--- src/rtl/cacheline_arbiter_pkg.sv ---
// Shared cache package: arbiter FSM state and grant encodings, plus the
// default byte-offset width of a 256-bit cacheline (32 bytes -> 5 bits).
package cacheline_arbiter_pkg;

  localparam int OFFSET_BITS = 5;

  typedef enum logic [1:0] {
    ARB_IDLE,
    ARB_SERVE_I,
    ARB_SERVE_D
  } arb_state_t;

  // Which requester received the most recent grant. This is the round-robin memory.
  typedef enum logic {
    GRANT_I,
    GRANT_D
  } arb_grant_t;

endpackage

--- src/rtl/cacheline_arbiter.sv ---
// cacheline_arbiter
//   Serialises icache line reads and dcache eviction-buffer line reads/writes
//   onto a single downstream cacheline port. Only one transaction is in flight
//   at a time. When both sides request, the side that was not granted last wins.
// Ports
//   clk, rst                        clock; synchronous active-high reset
//   from_icache_address/read        icache request (held until to_icache_resp)
//   to_icache_rdata/resp            icache completion (resp is a one-cycle pulse)
//   from_dcache_address/read/write  eviction-buffer request
//   from_dcache_wdata               writeback data, held with from_dcache_write
//   to_dcache_rdata/resp            eviction-buffer completion
//   to_mem_address/read/write/wdata downstream request (line-aligned address)
//   from_mem_rdata/resp             downstream completion
module cacheline_arbiter #(
  parameter int cacheline_size = 256,
  parameter int OFFSET_BITS    = cacheline_arbiter_pkg::OFFSET_BITS
) (
  input  logic                      clk,
  input  logic                      rst,
  input  logic [31:0]               from_icache_address,
  input  logic                      from_icache_read,
  output logic [cacheline_size-1:0] to_icache_rdata,
  output logic                      to_icache_resp,
  input  logic [31:0]               from_dcache_address,
  input  logic                      from_dcache_read,
  input  logic                      from_dcache_write,
  input  logic [cacheline_size-1:0] from_dcache_wdata,
  output logic [cacheline_size-1:0] to_dcache_rdata,
  output logic                      to_dcache_resp,
  output logic [31:0]               to_mem_address,
  output logic                      to_mem_read,
  output logic                      to_mem_write,
  output logic [cacheline_size-1:0] to_mem_wdata,
  input  logic [cacheline_size-1:0] from_mem_rdata,
  input  logic                      from_mem_resp
);

  import cacheline_arbiter_pkg::arb_state_t;
  import cacheline_arbiter_pkg::ARB_IDLE;
  import cacheline_arbiter_pkg::ARB_SERVE_I;
  import cacheline_arbiter_pkg::ARB_SERVE_D;
  import cacheline_arbiter_pkg::arb_grant_t;
  import cacheline_arbiter_pkg::GRANT_I;
  import cacheline_arbiter_pkg::GRANT_D;

  localparam logic [31:0] offset_mask = (32'd1 << OFFSET_BITS) - 32'd1;

  arb_state_t  state, state_next;
  arb_grant_t  last_grant;
  logic [31:0] grant_address;
  logic        req_i, req_d;

  assign req_i = from_icache_read;
  assign req_d = from_dcache_read | from_dcache_write;

  // Next-state logic. A downstream resp seen in IDLE has no effect because only
  // the SERVE states look at it.
  always_comb begin
    // NOTE: assign a default before the case so that every path drives the
    // signal. Otherwise synthesis infers a latch.
    state_next = state;
    unique case (state)
      ARB_IDLE: begin
        if (req_i && req_d)
          state_next = (last_grant == GRANT_I) ? ARB_SERVE_D : ARB_SERVE_I;
        else if (req_i)
          state_next = ARB_SERVE_I;
        else if (req_d)
          state_next = ARB_SERVE_D;
      end
      ARB_SERVE_I,
      ARB_SERVE_D: begin
        if (from_mem_resp)
          state_next = ARB_IDLE;
      end
      default: state_next = ARB_IDLE;
    endcase
  end

  // Output and routing logic. All outputs are 0 in IDLE. Read data and resp are
  // passed through combinationally to the granted side only.
  always_comb begin
    to_mem_address  = '0;
    to_mem_read     = 1'b0;
    to_mem_write    = 1'b0;
    to_mem_wdata    = '0;
    to_icache_rdata = '0;
    to_icache_resp  = 1'b0;
    to_dcache_rdata = '0;
    to_dcache_resp  = 1'b0;
    unique case (state)
      ARB_SERVE_I: begin
        to_mem_read     = 1'b1;
        to_mem_address  = grant_address & ~offset_mask;
        to_icache_rdata = from_mem_rdata;
        to_icache_resp  = from_mem_resp;
      end
      ARB_SERVE_D: begin
        // A write wins over a simultaneous (illegal) read.
        to_mem_write    = from_dcache_write;
        to_mem_read     = ~from_dcache_write;
        to_mem_wdata    = from_dcache_wdata;
        to_mem_address  = grant_address & ~offset_mask;
        to_dcache_rdata = from_mem_rdata;
        to_dcache_resp  = from_mem_resp;
      end
      default: ;
    endcase
  end

  // The address is captured when a grant is made, so the requester's value at
  // grant time is the one presented downstream for the whole transaction.
  always_ff @(posedge clk) begin
    // NOTE: sequential state uses non-blocking assignments so that every
    // register samples its pre-edge value, independent of statement order.
    if (rst) begin
      state         <= ARB_IDLE;
      last_grant    <= GRANT_D;
      grant_address <= '0;
    end else begin
      state <= state_next;
      if (state == ARB_IDLE && state_next != ARB_IDLE) begin
        if (state_next == ARB_SERVE_I) begin
          grant_address <= from_icache_address;
          last_grant    <= GRANT_I;
        end else begin
          grant_address <= from_dcache_address;
          last_grant    <= GRANT_D;
        end
      end
    end
  end

  // The eviction buffer must never ask for a read and a write at once.
  dcache_rw_exclusive: assert property (@(posedge clk) disable iff (rst)
    !(from_dcache_read && from_dcache_write))
    else $error("cacheline_arbiter: simultaneous dcache read and write");

endmodule
--- config.mk ---
export PLATFORM = ihp-sg13g2
export DESIGN_NAME = cacheline_arbiter
export DESIGN_NICKNAME = d
export VERILOG_FILES = /design/src/rtl/cacheline_arbiter_pkg.sv /design/src/rtl/cacheline_arbiter.sv
export SDC_FILE = /design/constraint.sdc
export NUM_CORES = 1
export LEC_CHECK = 0
export BUFFER_PORTS_ARGS = -buffer_cell sg13g2_buf_4
export CORE_AREA = 17 17 450 453
export DETAILED_ROUTE_END_ITERATION = 16
export DIE_AREA = 0 0 467 470
export PLACE_DENSITY = 0.33
export SYNTH_ARGS = -nofsm -noshare
export SYNTH_HDL_FRONTEND = slang
export SYNTH_SLANG_ARGS = --single-unit
--- constraint.sdc ---
create_clock -name clk -period 1.9 [get_ports clk]
set_input_delay 0.38 -clock clk [delete_from_list [all_inputs] [get_ports clk]]
set_output_delay 0.38 -clock clk [all_outputs]
set_load 0.01 [all_outputs]
Yosys cells after proc, flatten, opt, wreduce, memory -nomap -nowiden:

Cells that the tools add are included.

* bitwise operators: 2
* eq/ne operators: 3
* muxes and demuxes: 16
* reduce and logical (&&, ||, !) cells: 5

Operator list (number)
* 2-to-1 mux 256 bit: 3
* 2-to-1 mux 32 bit: 2
* 2-to-1 mux 2 bit: 5
* equality test 2 x 1 -> 1 bit, second input constant: 2
* 2-to-1 mux 1 bit: 4
* case mux 2 bit (2 select lines): 1
* equality test 2 bit, second input constant: 1
* logical AND 1 bit: 2
* zero test 2 bit: 1
* case mux 1 bit (2 select lines): 1
* nonzero test 2 bit: 1
* OR reduction 2 bit: 1
* inverter 1 bit: 1
* bitwise OR 1 bit: 1

* bits in registers: 35
* bits of input ports: 582
* output and inout bits: 804
* logic and storage cells: 29

Longest topological paths before layout:

Gate-level depths: netlist of run 1.

* word-level depth: 7
* mapped depth: 8
* gate-level depth less buffers: 4

Least setup slack after synthesis of run 1:

No wires, ideal clock.

* path type: input port to flip-flop
* from: in from_dcache_read
* to: reg grant_address[20]
* data required time: 1778 ps
* path slack: 653 ps
* stages on the path: 7
* setup time: 122 ps
* buffers on the path: 3
* arrival time: 1125 ps
* path through: or2_1 > a221oi_1 > buf_2 > buf_16 > buf_16 > mux2_2 > a21oi_2

* cells in the longest elaborated chain, start to end: 7
* elaborated cells on any way between the ends: 10
* those cells by class: 1 x eq/ne; 5 x mux; 1 x bitwise; 3 x reduce/logical

RTL lines
* from (decl): RTL line cacheline_arbiter.sv:25 `input logic from_dcache_read,`
* bitwise OR 1 bit *: RTL line cacheline_arbiter.sv:54 `assign req_d = from_dcache_read | from_dcache_write;`
* 2-to-1 mux 2 bit: RTL line cacheline_arbiter.sv:68 `else if (req_d)`
* 2-to-1 mux 2 bit: RTL line cacheline_arbiter.sv:66 `else if (req_i)`
* 2-to-1 mux 2 bit *: RTL line cacheline_arbiter.sv:64 `if (req_i && req_d)`
* case mux 2 bit (2 select lines) *: RTL line cacheline_arbiter.sv:62 `unique case (state)`
* equality test 2 x 1 -> 1 bit or nonzero test 2 bit (tied branches): RTL line cacheline_arbiter.sv:123, cacheline_arbiter.sv:122
* 2-to-1 mux 32 bit or logical AND 1 bit (tied branches): RTL line cacheline_arbiter.sv:123, cacheline_arbiter.sv:122
* to (signal assigned): RTL line cacheline_arbiter.sv:124 `grant_address <= from_icache_address;`
* to (signal assigned): RTL line cacheline_arbiter.sv:127 `grant_address <= from_dcache_address;`
* to (decl): RTL line cacheline_arbiter.sv:50 `logic [31:0] grant_address;`

Every way passes the cells marked *; elsewhere a longest branch is shown, timed or not.
A chain may end at the register's enable or synchronous reset.

Worst setup path after layout of run 1:

* from: reg state[1]
* to: out to_mem_wdata[92]

* cells in the longest elaborated chain, start to end: 2

RTL lines
* from (decl): RTL line cacheline_arbiter.sv:48 `arb_state_t state, state_next;`
* from (signal assigned): RTL line cacheline_arbiter.sv:121 `state <= state_next;`
* equality test 2 bit: RTL line cacheline_arbiter.sv:91 `unique case (state)`
* 2-to-1 mux 256 bit: RTL line cacheline_arbiter.sv:91
* to (decl): RTL line cacheline_arbiter.sv:33 `output logic [cacheline_size-1:0] to_mem_wdata,`

No other way between the ends.

==> out/metrics.sh, run 1 <==
LAYOUT.CORE_UTILIZATION_PCT=17.4
SEQ_AREA_FRAC_SYNTH_PCT=12.9
MOSTFREQUENTLAYOUTCELLS='buf_4 (1377), and2_1 (798), buf_1 (144)'
CTS.HOLD.BUFFERS_ADDED=0
WORSTSETUPSTARTPOINTTYPE='register'
TIMING.FINAL.HOLD_VIOLATIONS=0
MAX_FANOUT_VIOLATION_COUNT=0
GP_CONGESTION=0.697
RUN_STATUS='finished clean'
TOTALWIRELENGTH_MM=174
FINAL-SEQ-AREA_UM2=1470
POST_ROUTE_MINIMUM_PERIOD_PS=1750
DESIGN.CORE.AREA_UM2=186000
WORST_CLOCK_SKEW_PS=5.55
SYNTH.DISTINCT_CELLS=24
PRE_CTS_SETUP_SLACK_PS=52.8
START_UTIL_PCT=6.11
SYN_TO_FINAL_GROWTH_PCT=184
DETAIL_ROUTE.FIRST_PASS.ITERATIONS=4
NUM-NETS-FINAL=3161
HPWLAFTERDP_MM=167
NETLIST.AREA_LEADER.SHARE_PCT=63.6
WORST-SETUP-PATH-TYPE='register to output pin'
IOPINCOUNT=1386
CRITICAL_PATH.MAX_FANOUT=8
TIMING.MAX_SLEW.REL_SLACK_PCT=89.7
FLOORPLAN.ROWS=114
WORST_R2R_ENDPOINT='grant_address[19]$_SDFFE_PP0P_'
CTS.HTREE.LEVELS=3
CRITICAL_PATH.REG2REG.STARTPOINT='last_grant$_SDFFE_PP1P_'
FRACTION_OF_LAYOUT_INSTANCES_USING_A_DRIVE_STRENGTH_ABOVE_1_PCT=55.6
CLOCK-SINKS=30
HP-START='state[1]$_SDFF_PP0_'
MULTI_INPUT_COMB_AREA_UM2=8460
CLOCK_TREE_FROM_TRITONCTS='done'
PLACE_AREA_UM2=31900
GRT_MAX_DEGREE=9
SETUP_VIOL_COUNT_FINAL=0
SETUP_REPAIR_AFTER_GLOBAL_ROUTING_MISSED_ITS_MARGIN='no'
YOSYS_WARNINGS=1
CTS_SETUP_BUFFERS=0
SYNTHESIS.AREA_UM2=11400
WORST_SLACK_PS=150
CHIPHEIGHT_UM=470
CTS.ROOT.BUFFER_CELL='buf_16'
SETUP-TNS-FINAL_PS=0
YOSYSTOPAREACELL='and2_1'
SYN_INST=1095
POST-ROUTE-DRC-COUNT=0
CLOCK_LATENCY_ON_THE_WORST_SKEW_PAIR_PS=160
POWER_DENSITY_nW_PER_UM2=199
GRT_PASS1_WL_MM=208
PERIOD_SHARE_PCT=92.1
ROUTE.DETAILED.VIAS_PER_INST=5.07
HOLD_DEPTH=1
NUMBER_OF_GLOBAL_ROUTE_VIAS_BEFORE_REPAIR=13900
HIGHEST_ATTAINABLE_CLOCK_FREQUENCY_GHz=0.572
CRITICAL_PATH_ARRIVAL_PS=1370
DRT-WIRELENGTH-PER-CELL_UM=67.4
DIE_WIDTH_UM=467
SYNTH-SEQ-CELLS=30
CAP_VIOLATIONS=0
POSTLAYOUTCELLAREA_UM2=32400
MIN-DELAY-PATH-CLASS='register to register'
WORST_PIN_SLEW_PS=258
FINALMAXSLEWVIOLATIONS=0
ANTENNA_FOUND_INITIAL=6
LAYOUT.CELLS.MOST_COMMON='buf_4'
SYNTH.AREA.TOP_CELLS='and2_1 (64%), dfrbpq_1 (13%), buf_2 (6.1%)'
LEAKAGE_nW=9930
N_FILL_CELL=13900
DIEAREA_UM2=219000
BUFFER_PORTS.INSERTED=1370
TIMING.REG2REG.SETUP_SLACK_PS=630
HOLD-PATH-ENDPOINT='state[0]$_SDFF_PP0_'
CTS-BUFFERS-INSERTED=9
CLOCK_TRANSITION_AT_PATH_REGS_PS=20
END_KIND='output pin'
TIMING.REG2REG.WORST_PATH_DEPTH=6
CTS-ROOT-TO-SINK-BUFFERS=2
TAPS=0
DESIGN_POWER_TOTAL_mW=6.45
INITIALDRTVIOLATIONCOUNT=810
NUM_VIAS=13100
GRT_USAGE_PCT=9.75
DRTANTENNAVIOLNETS=0
GRT.OVERFLOW.TOTAL=0
POWER.IR.VDD_WORST_V=0.00454
WORSTPATHREQUIRED_PS=1520
SYNTHESIS.AREA_PER_INSTANCE_UM2=10.4
==> layout make-up <==
class                      instances  area share (%)
antenna                            1          0.0168
inverter                          57           0.958
tie                               35           0.785
timing repair buffer            1548            66.2
multi-input combinational        898            26.1
clock buffer                       9            1.26
sequential                        30            4.55
clock inverter                     2          0.0336
==> worst max-delay path by stage <==
stage	start	endpoint	slack [ps]
floorplan	from_dcache_read	grant_address[20]$_SDFFE_PP0P_	650
global placement	state[0]$_SDFF_PP0_	to_icache_rdata[202]	220
detailed placement	state[1]$_SDFF_PP0_	to_mem_wdata[236]	50
CTS	state[1]$_SDFF_PP0_	to_mem_wdata[236]	4
global route	state[1]$_SDFF_PP0_	to_mem_wdata[236]	40
finish	state[1]$_SDFF_PP0_	to_mem_wdata[92]	150
==> critical path, cell delays in order, from the launching register on <==
cell      delay [ps]
dfrbpq_2         210
nor2b_2          130
buf_8            120
buf_1            150
buf_1            150
buf_1            170
and2_1           160
buf_4            120
==> what timing repair did <==
action	in CTS	in global routing
endpoints found under the setup margin	38	76
endpoints found under the hold margin	0	0
gates resized for setup	4	6
==> power breakdown <==
group | switching (mW) | internal, mW
Clock | 0.245 | 0.689
Combinational | 2.14 | 2.34
Sequential | 0.0434 | 0.985
==> layer usage <==
metal / routed length, µm / share of wire [%] / global-route usage [%] / vias up
Metal3: 84000 / 48 / 16.9 / 336
Metal2: 84000 / 48 / 21.7 / 6523
Metal1: - / - / - / 6199
Metal4: 5650 / 3.3 / 0.921 / 20
Metal5: 175 / 0.10 / 0 / -
==> stage by stage <==
step                instances  hold WS, ps
floorplan                1128          280
global placement         2567          322
detailed placement       2568          322
CTS                      2579          332
global route             2579          322
finish                   2580          294
==> state kept, by name, summed over array words and instances, names as in the netlist <==
| signal | cells |
|---|---|
| grant_address | 27 |
| state | 2 |
| last_grant | 1 |
==> cell families (layout without fill, tap and decap cells) <==
family | count (synthesis) | in the layout | share of synthesized area, %
AOI/OAI and AO/OA | 58 | 58 | 5.08
buffers and inverters | 165 | 1616 | 12.8
DFF | 30 | 30 | 12.9
muxes | 27 | 27 | 4.43
other | 2 | 36 | 0.127
and+or+nand+nor | 813 | 813 | 64.7
==> cells in the mapped netlist (all sizes together) <==
master	instances
o21ai	28
tielo	1
or2	3
buf	108
a21o	1
a21oi	28
nor3	2
nor2	4
nor2b	3
nor4	1
nand2	1
a221oi	1
dfrbpq	30
inv	57
mux2	27
and2	799
tiehi	1
Note: power is estimated with default switching activity, not from simulation.
==> inputs of run 2 (changes only) <==
--- a/config.mk
+++ b/config.mk
@@ -9,7 +9,9 @@
 export CORE_AREA = 17 17 450 453
 export DETAILED_ROUTE_END_ITERATION = 16
 export DIE_AREA = 0 0 467 470
+export GPL_TIMING_DRIVEN = 0
 export PLACE_DENSITY = 0.33
+export REMOVE_ABC_BUFFERS = 1
 export SYNTH_ARGS = -nofsm -noshare
 export SYNTH_HDL_FRONTEND = slang
 export SYNTH_SLANG_ARGS = --single-unit
==> constraint.sdc (replaced) <==
create_clock -name clk -period 1.9 [get_ports clk]
set_input_delay 0.095 -clock clk [delete_from_list [all_inputs] [get_ports clk]]
set_output_delay 0.095 -clock clk [all_outputs]
set_load 0.01 [all_outputs]
==> run 2 against run 1 <==
Wire length rose by 12%. Flip-flop and latch count did not move. Fmax down 0.59%. Sequential share of layout area barely moved. Die area unchanged. Clock skew decreased by 2.3 ps. Worst setup slack worse by 10 ps. Global-route usage up 1.3 points. Power rose by 0.64%. Critical path type unchanged.
==> out/metrics.sh, run 2 (synthesis gave the netlist of run 1 again) <==
POST_ROUTE_MINIMUM_PERIOD_PS=1760  # was 1750 ps
NUMBER_OF_GLOBAL_ROUTE_VIAS_BEFORE_REPAIR=14200  # was 13900
GRT_PASS1_WL_MM=230  # was 208 mm
N_FILL_CELL=14000  # was 13900
REGISTER_BANK_WITH_THE_MOST_FLOPS='grant_address'  # unchanged
RUN_STATUS='finished clean'  # unchanged
END_KIND='output pin'  # unchanged
HIGHEST_ATTAINABLE_CLOCK_FREQUENCY_GHz=0.568  # was 0.572 GHz
CTS.ROOT.BUFFER_CELL='buf_16'  # unchanged
MOSTFREQUENTLAYOUTCELLS='buf_4 (1380), and2_1 (799), buf_1 (108)'  # was buf_4 (1377), and2_1 (798), buf_1 (144)
DR_WL_METAL4_MM=2.65  # was 5.65 mm
START_UTIL_PCT=6.11  # unchanged
HP-START='rst'  # was state[1]$_SDFF_PP0_
CRITICAL_PATH.MAX_FANOUT=8  # unchanged
MIN-DELAY-PATH-CLASS='primary input to register'  # was register to register
TAPS=0  # unchanged
CLOCK_TRANSITION_AT_PATH_REGS_PS=20  # about the same
SYN_TO_FINAL_GROWTH_PCT=182  # was 184%
CRITICAL_PATH.STARTPOINT='state[0]$_SDFF_PP0_'  # was state[1]$_SDFF_PP0_
LAYOUT.CELLS.MOST_COMMON='buf_4'  # unchanged
CTS-ROOT-TO-SINK-BUFFERS=2  # unchanged
NUM_VIAS=13100  # about the same
CLOCK_LATENCY_ON_THE_WORST_SKEW_PAIR_PS=160  # about the same
TIMING.FINAL.HOLD_VIOLATIONS=0  # unchanged
NUM-NETS-FINAL=3146  # was 3161
DETAIL_ROUTE.FIRST_PASS.ITERATIONS=4  # unchanged
CRITICAL_PATH_ARRIVAL_PS=1660  # was 1370 ps
DRT-WIRELENGTH-PER-CELL_UM=76.1  # was 67.4 µm
SETUP_REPAIR_AFTER_GLOBAL_ROUTING_MISSED_ITS_MARGIN='no'  # unchanged
WORST_PIN_SLEW_PS=275  # was 258 ps
POWER.IR.VDD_WORST_V=0.00589  # was 0.00454 V
HPWLAFTERDP_MM=188  # was 167 mm
METAL3_WIRELENGTH_MM=95.4  # was 84.0 mm
LEAKAGE_nW=9910  # was 9930 nW
GRT_USAGE_PCT=11.0  # was 9.75%
ANTENNA_FOUND_INITIAL=23  # was 6
DESIGN.CORE.AREA_UM2=186000  # unchanged
CAP_VIOLATIONS=0  # unchanged
TIMING.MAX_SLEW.REL_SLACK_PCT=89.0  # was 89.7%
CHIPHEIGHT_UM=470  # unchanged
LAYOUT.CORE_UTILIZATION_PCT=17.3  # was 17.4%
CTS.HTREE.LEVELS=3  # unchanged
DESIGN_POWER_TOTAL_mW=6.49  # was 6.45 mW
TOTALWIRELENGTH_MM=195  # was 174 mm
GP_CONGESTION=0.713  # was 0.697
WORST-SETUP-PATH-TYPE='register to output pin'  # unchanged
DETAIL_ROUTE.WIRELENGTH.METAL2_MM=96.6  # was 84.0 mm
POWER_DENSITY_nW_PER_UM2=202  # was 199 nW/µm²
CTS-BUFFERS-INSERTED=9  # unchanged
FINAL-SEQ-AREA_UM2=1470  # about the same
MULTI_INPUT_COMB_AREA_UM2=8460  # about the same
GRT_MAX_DEGREE=9  # unchanged
IOPINCOUNT=1386  # unchanged
SETUP_VIOL_COUNT_FINAL=0  # unchanged
ROUTE.DETAILED.VIAS_PER_INST=5.11  # was 5.07
WORSTPATHREQUIRED_PS=1800  # was 1520 ps
REG.LARGEST.LIST='grant_address (27), state (2), last_grant (1)'  # unchanged
INITIALDRTVIOLATIONCOUNT=965  # was 810
WORST_CLOCK_SKEW_PS=3.30  # was 5.55 ps
FINALMAXSLEWVIOLATIONS=0  # unchanged
DRTANTENNAVIOLNETS=0  # unchanged
CLOCK-SINKS=30  # unchanged
LARGEST_REGISTER_FF_COUNT=27  # unchanged
FLOORPLAN.ROWS=114  # unchanged
DIEAREA_UM2=219000  # unchanged
GRT.OVERFLOW.TOTAL=0  # unchanged
POST-ROUTE-DRC-COUNT=0  # unchanged
BUFFER_PORTS.INSERTED=1370  # unchanged
FRACTION_OF_LAYOUT_INSTANCES_USING_A_DRIVE_STRENGTH_ABOVE_1_PCT=56.7  # was 55.6%
MAX_FANOUT_VIOLATION_COUNT=0  # unchanged
CRITICAL_PATH.REG2REG.STARTPOINT='last_grant$_SDFFE_PP1P_'  # unchanged
CTS.HOLD.BUFFERS_ADDED=0  # unchanged
DIE_WIDTH_UM=467  # unchanged
TIMING.REG2REG.SETUP_SLACK_PS=240  # was 630 ps
ANTENNA-DIODE-COUNT=0  # was 1
WORSTSETUPSTARTPOINTTYPE='register'  # unchanged
PERIOD_SHARE_PCT=92.6  # was 92.1%
CLOCK_TREE_FROM_TRITONCTS='done'  # unchanged
## run 2: where the power goes
group          total, mW  internal [mW]  switching (mW)
registers           1.02          0.984          0.0390
clock network      0.949          0.689           0.250
logic               4.52           2.30            2.22
total               6.49           3.98            2.51
## run 2: critical path, stage by stage, from the launching register on
cell	delay (ps)
dfrbpq_2	220
nor2b_2	180
buf_8	110
buf_8	80
buf_2	140
buf_4	160
buf_2	150
buf_2	150
and2_1	120
buf_4	160
## run 2: cell type report
| class | count | share of cell area (%) |
|---|---|---|
| multi-input cells | 898 | 26.3 |
| repair buffers | 1533 | 66.1 |
| inverters | 57 | 0.964 |
| clock buffers | 9 | 1.27 |
| tie cells | 35 | 0.789 |
| flip-flops and latches | 30 | 4.57 |
| clock inverters | 2 | 0.0338 |
## run 2: final timing paths
kind | to | cells after the start
hold reg to reg | state[1]$_SDFF_PP0_ | 1
hold / removal | state[0]$_SDFF_PP0_ | 2
setup / recovery | to_icache_rdata[105] | 9
setup reg to reg | grant_address[31]$_SDFFE_PP0P_ | 7
## run 2: what timing repair did
| action | 4_1_cts | 5_1_grt |
|---|---|---|
| pin swaps | 1 | 0 |
| endpoints found under the setup margin | 713 | 185 |
| resized for setup | 48 | 21 |
| setup buffers | 3 | 0 |
## run 2: layer usage
layer	up-vias	part of all wire [%]	GRT usage, %
Metal5	-	0.24	0
Metal1	6161	-	-
Metal2	6597	50	24.8
Metal3	284	49	19.5
Metal4	56	1.4	0.251
## run 2: through the flow
| step | instances | setup WS, ps | setup TNS [ps] | hold slack, ps | area, µm² |
|---|---|---|---|---|---|
| global route | 2564 | 16.2 | 0 | 62.8 | 32200 |
| global placement | 2390 | -15920 | - | 244 | 30400 |
| detailed placement | 2552 | -648 | -117810 | 244 | 31600 |
| floorplan | 1020 | -7490 | -4594330 | 153 | 10500 |
| CTS | 2566 | 6.83 | 0 | 61.3 | 32100 |
| finish | 2564 | 140 | 0 | 75.0 | 32200 |
==> inputs of run 3 (changes only) <==
--- a/config.mk
+++ b/config.mk
@@ -5,10 +5,11 @@
 export SDC_FILE = /design/constraint.sdc
 export NUM_CORES = 1
 export LEC_CHECK = 0
+export ABC_AREA = 1
 export BUFFER_PORTS_ARGS = -buffer_cell sg13g2_buf_4
-export CORE_AREA = 17 17 450 453
+export CORE_AREA = 17 17 456 459
 export DETAILED_ROUTE_END_ITERATION = 16
-export DIE_AREA = 0 0 467 470
+export DIE_AREA = 0 0 473 476
 export GPL_TIMING_DRIVEN = 0
 export PLACE_DENSITY = 0.33
 export REMOVE_ABC_BUFFERS = 1
==> run 3 against run 2 <==
First-iteration DRC count fell by 10%. Synthesized area rose by 6.1%. Register-to-register slack lost 90 ps. Critical endpoint is now to_mem_wdata[39]. Combinational power decreased by 8.4%. Die area grew 2.6%. Clock-buffer cell count stayed put. Utilization about the same. Synthesized cell count up 32%. Final area is 3.2% higher. Clock power rose by 1%. Flip-flop and latch count stayed put. Largest power group unchanged. Non-clock buffer count increased by 10.
==> out/metrics.sh, run 3 <==
WORSTSETUPSTARTPOINTTYPE='register'  # unchanged
TIMING.REG2REG.WORST_PATH_DEPTH=16  # was 7
IOPINCOUNT=1386  # unchanged
DETAIL_ROUTE.FIRST_PASS.ITERATIONS=5  # was 4
CRITICAL_PATH.STARTPOINT='state[1]$_SDFF_PP0_'  # was state[0]$_SDFF_PP0_
SYNTH-SEQ-CELLS=30  # unchanged
DIE_WIDTH_UM=473  # was 467 µm
GP_CONGESTION=0.740  # was 0.713
LAYOUT.CELLS.MOST_COMMON='buf_4'  # unchanged
SYNTHSIMPLEGATEAREAFRAC_PCT=66.0  # was 64.7%
TOTALWIRELENGTH_MM=174  # was 195 mm
GRT_MAX_DEGREE=9  # unchanged
CTS-BUFFERS-INSERTED=9  # unchanged
POWER_DENSITY_nW_PER_UM2=185  # was 202 nW/µm²
YOSYSTOPAREACELL='nor2_1'  # was and2_1
CRITICAL_PATH.REG2REG.STARTPOINT='state[1]$_SDFF_PP0_'  # was last_grant$_SDFFE_PP1P_
GRT_PASS1_WL_MM=211  # was 230 mm
POST-ROUTE-DRC-COUNT=0  # unchanged
NUMBER_OF_GLOBAL_ROUTE_VIAS_BEFORE_REPAIR=15400  # was 14200
DRTANTENNAVIOLNETS=0  # unchanged
SYNTH_COMMONEST_CELLS='nor2_1 (572), nor2b_1 (338), inv_1 (289), nand2_1 (88), buf_1 (55)'  # was and2_1 (799), buf_2 (76), inv_1 (57), dfrbpq_1 (30), o21ai_1 (28)
INITIALDRTVIOLATIONCOUNT=868  # was 965
FRACTION_OF_LAYOUT_INSTANCES_USING_A_DRIVE_STRENGTH_ABOVE_1_PCT=50.1  # was 56.7%
YOSYS_WARNINGS=1  # unchanged
PATH_BUF_INV=8  # was 7
TAPS=0  # unchanged
SYNTH.AREA.TOP_CELLS='nor2_1 (34%), nor2b_1 (25%), inv_1 (13%)'  # was and2_1 (64%), dfrbpq_1 (13%), buf_2 (6.1%)
SLOWEST_STAGE='nor2b_1'  # was dfrbpq_2
SYN_INST=1442  # was 1095
WORST_CLOCK_SKEW_PS=2.29  # was 3.30 ps
DIEAREA_UM2=225000  # was 219000 µm²
POST-PLACE-CELLS=2907  # was 2552
NUM_VIAS=14100  # was 13100
CLOCK_TREE_FROM_TRITONCTS='done'  # unchanged
N_FILL_CELL=14500  # was 14000
HPWLAFTERDP_MM=167  # was 188 mm
CTS-ROOT-TO-SINK-BUFFERS=2  # unchanged
FLOORPLAN.ROWS=116  # was 114
WORST_R2R_ENDPOINT='grant_address[26]$_SDFFE_PP0P_'  # was grant_address[31]$_SDFFE_PP0P_
ANTENNA_FOUND_INITIAL=3  # was 23
CRIT_FAMILY='buffers and inverters'  # unchanged
RUN_STATUS='finished clean'  # unchanged
CTS.HTREE.LEVELS=3  # unchanged
WORSTPATHREQUIRED_PS=1800  # about the same
SYNTH_MOST_COMMON_CELL='nor2_1'  # was and2_1
SYNTHESIS.AREA_PER_INSTANCE_UM2=8.38  # was 10.4 µm²
TIMING.FINAL.HOLD_VIOLATIONS=0  # unchanged
LARGEST_REGISTER_FF_COUNT=27  # unchanged
CLOCK-SINKS=30  # unchanged
DRT-WIRELENGTH-PER-CELL_UM=59.7  # was 76.1 µm
PERIOD_SHARE_PCT=95.3  # was 92.6%
POWER.IR.VDD_WORST_V=0.00490  # was 0.00589 V
SYNTH_COMB_AREA_LEADER='simple AND/OR/NAND/NOR gates'  # unchanged
POST_ROUTE_MINIMUM_PERIOD_PS=1810  # was 1760 ps
TIMING.REG2REG.SETUP_SLACK_PS=150  # was 240 ps
CLOCK_LATENCY_ON_THE_WORST_SKEW_PAIR_PS=160  # about the same
CLOCK_TRANSITION_AT_PATH_REGS_PS=20  # about the same
MAX_FANOUT_VIOLATION_COUNT=0  # unchanged
MOSTFREQUENTLAYOUTCELLS='buf_4 (1384), nor2_1 (563), nor2b_1 (317)'  # was buf_4 (1380), and2_1 (799), buf_1 (108)
HIGHEST_ATTAINABLE_CLOCK_FREQUENCY_GHz=0.552  # was 0.568 GHz
LAYOUT.CORE_UTILIZATION_PCT=17.3  # about the same
XOR_XNOR_PORTION_OF_THE_SYNTHESIZED_CELL_AREA_PCT=0  # unchanged
ROUTE.DETAILED.VIAS_PER_INST=4.83  # was 5.11
SYN_TO_FINAL_GROWTH_PCT=175  # was 182%
GRT.OVERFLOW.TOTAL=0  # unchanged
TIMING.MAX_SLEW.REL_SLACK_PCT=87.3  # was 89.0%
DESIGN_POWER_TOTAL_mW=6.13  # was 6.49 mW
PRE_CTS_SETUP_SLACK_PS=-1020  # was -648 ps
NUM-NETS-FINAL=3503  # was 3146
LEAKAGE_nW=10200  # was 9910 nW
REG.LARGEST.LIST='grant_address (27), state (2), last_grant (1)'  # unchanged
SEQ_AREA_FRAC_SYNTH_PCT=12.2  # was 12.9%
CTS.ROOT.BUFFER_CELL='buf_16'  # unchanged
SYNTH.DISTINCT_CELLS=20  # was 24
END_KIND='output pin'  # unchanged
WORST-SETUP-PATH-TYPE='register to output pin'  # unchanged
ANTENNA-DIODE-COUNT=0  # unchanged
CRITICAL_PATH_ARRIVAL_PS=1710  # was 1660 ps
SYNTH_TOP_FLOP_CELL='dfrbpq_1'  # unchanged
PATH_CELLS='inv_2 -> nor2_2 -> inv_4 -> buf_8 -> buf_4 -> buf_1 -> buf_1 -> buf_1 -> nor2b_1 -> buf_4'  # was nor2b_2 -> buf_8 -> buf_8 -> buf_2 -> buf_4 -> buf_2 -> buf_2 -> and2_1 -> buf_4
START_UTIL_PCT=6.28  # was 6.11%
CRITICAL_PATH.MAX_FANOUT=7  # was 8
CRITICAL_PATH.ENDPOINT='to_mem_wdata[39]'  # was to_icache_rdata[105]
CAP_VIOLATIONS=0  # unchanged
FINALMAXSLEWVIOLATIONS=0  # unchanged
REGISTER_BANK_WITH_THE_MOST_FLOPS='grant_address'  # unchanged
WORST_SLACK_PS=90.0  # was 140 ps
DESIGN.CORE.AREA_UM2=192000  # was 186000 µm²
CHIPHEIGHT_UM=476  # was 470 µm
CRIT_CELLS=10  # was 9
NETLIST.AREA_LEADER.SHARE_PCT=34.4  # was 63.6%
SYNTH-COMPOUND-AREA-SHARE_PCT=0.150  # was 5.08%
CTS.HOLD.BUFFERS_ADDED=0  # unchanged
SYNTH.MUX.AREA_FRACTION_PCT=0  # was 4.43%
CP_SLOWEST_STAGE_DELAY_PS=290  # was 220 ps
BUFFER_PORTS.INSERTED=1370  # unchanged
CP_COMMON_CELL='buf_1'  # was buf_2
GRT_USAGE_PCT=9.58  # was 11.0%
STDCELL_COUNT=2921  # was 2564
SETUP_REPAIR_AFTER_GLOBAL_ROUTING_MISSED_ITS_MARGIN='yes'  # was no
SETUP_VIOL_COUNT_FINAL=0  # unchanged
SYNTHESIS.AREA_UM2=12100  # was 11400 µm²
WORST_PIN_SLEW_PS=318  # was 275 ps
MIN-DELAY-PATH-CLASS='primary input to register'  # unchanged
==> run 3: cell count changes after synthesis, moves of 27 or more <==
cell,delta
o21ai_1,-27
buf_2,-35
inv_1,+232
nor2b_1,+335
nand2_1,+87
nor2_1,+569
and2_1,-799
buf_1,+39
==> run 3: how the worst min path moves through the flow <==
stage,startpoint,cells past startpoint,endpoint
6_report,rst,2,state[0]$_SDFF_PP0_
3_3_place_gp,rst,2,state[0]$_SDFF_PP0_
2_1_floorplan,rst,1,state[0]$_SDFF_PP0_
4_1_cts,rst,2,state[0]$_SDFF_PP0_
5_1_grt,rst,2,state[1]$_SDFF_PP0_
3_5_place_dp,rst,2,state[0]$_SDFF_PP0_
==> run 3: power breakdown <==
part,total [mW],switching [mW],internal (mW)
sequential,1.04,0.0198,1.02
combinational,4.14,2.09,2.04
clock,0.963,0.264,0.690
total,6.13,2.38,3.75
==> run 3: worst register-to-register path: cells and delay by family, from the launching register on <==
kind	cells	stage delay [ps]
buffers and inverters	8	910
DFF	1	220
and+or+nand+nor	7	400
AOI/OAI and AO/OA	1	110
==> run 3: metal layers <==
metal / wire [µm] / global-route usage, % / vias to the layer above
Metal1: - / - / 6909
Metal2: 86600 / 21.7 / 6891
Metal3: 83000 / 16.4 / 284
Metal4: 4660 / 0.745 / 12
Metal5: 75 / 0 / -
==> run 3: area by class of cell <==
| cell class | instances | area (µm²) | area share [%] |
|---|---|---|---|
| Timing Repair Buffer | 1543 | 21400 | 64.3 |
| Multi-Input combinational cell | 1011 | 8110 | 24.4 |
| Inverter | 291 | 1590 | 4.79 |
| Sequential cell | 30 | 1470 | 4.42 |
| Clock buffer | 9 | 408 | 1.23 |
| Tie cell | 35 | 254 | 0.765 |
| Clock inverter | 2 | 10.9 | 0.0328 |
==> run 3: what timing repair did <==
item | CTS | global route
pin swaps | 1 | 0
gates resized for setup | 63 | 30
setup buffers | 5 | 2
endpoints found under the hold margin | 0 | 0
cloned | 0 | 0
endpoints found under the setup margin | 415 | 110
==> run 3: cell families (layout without fill, tap and decap cells) <==
| kind of cell | after synthesis | after routing |
|---|---|---|
| AO/OA/AOI/OAI | 2 | 2 |
| buffers and inverters | 399 | 1845 |
| other | 2 | 35 |
| AND/OR/NAND/NOR | 1009 | 1009 |
| flip-flops | 30 | 30 |
==> run 3: stage by stage <==
step,TNS (ps),instance area [µm²],hold WS [ps]
after global placement,-4395550,31200,242
after detailed placement,-92930,32400,245
after floorplan,-1814860,11300,151
after global routing,-439,33200,77.8
final,0,33200,76.3
after CTS,0,33100,67.1
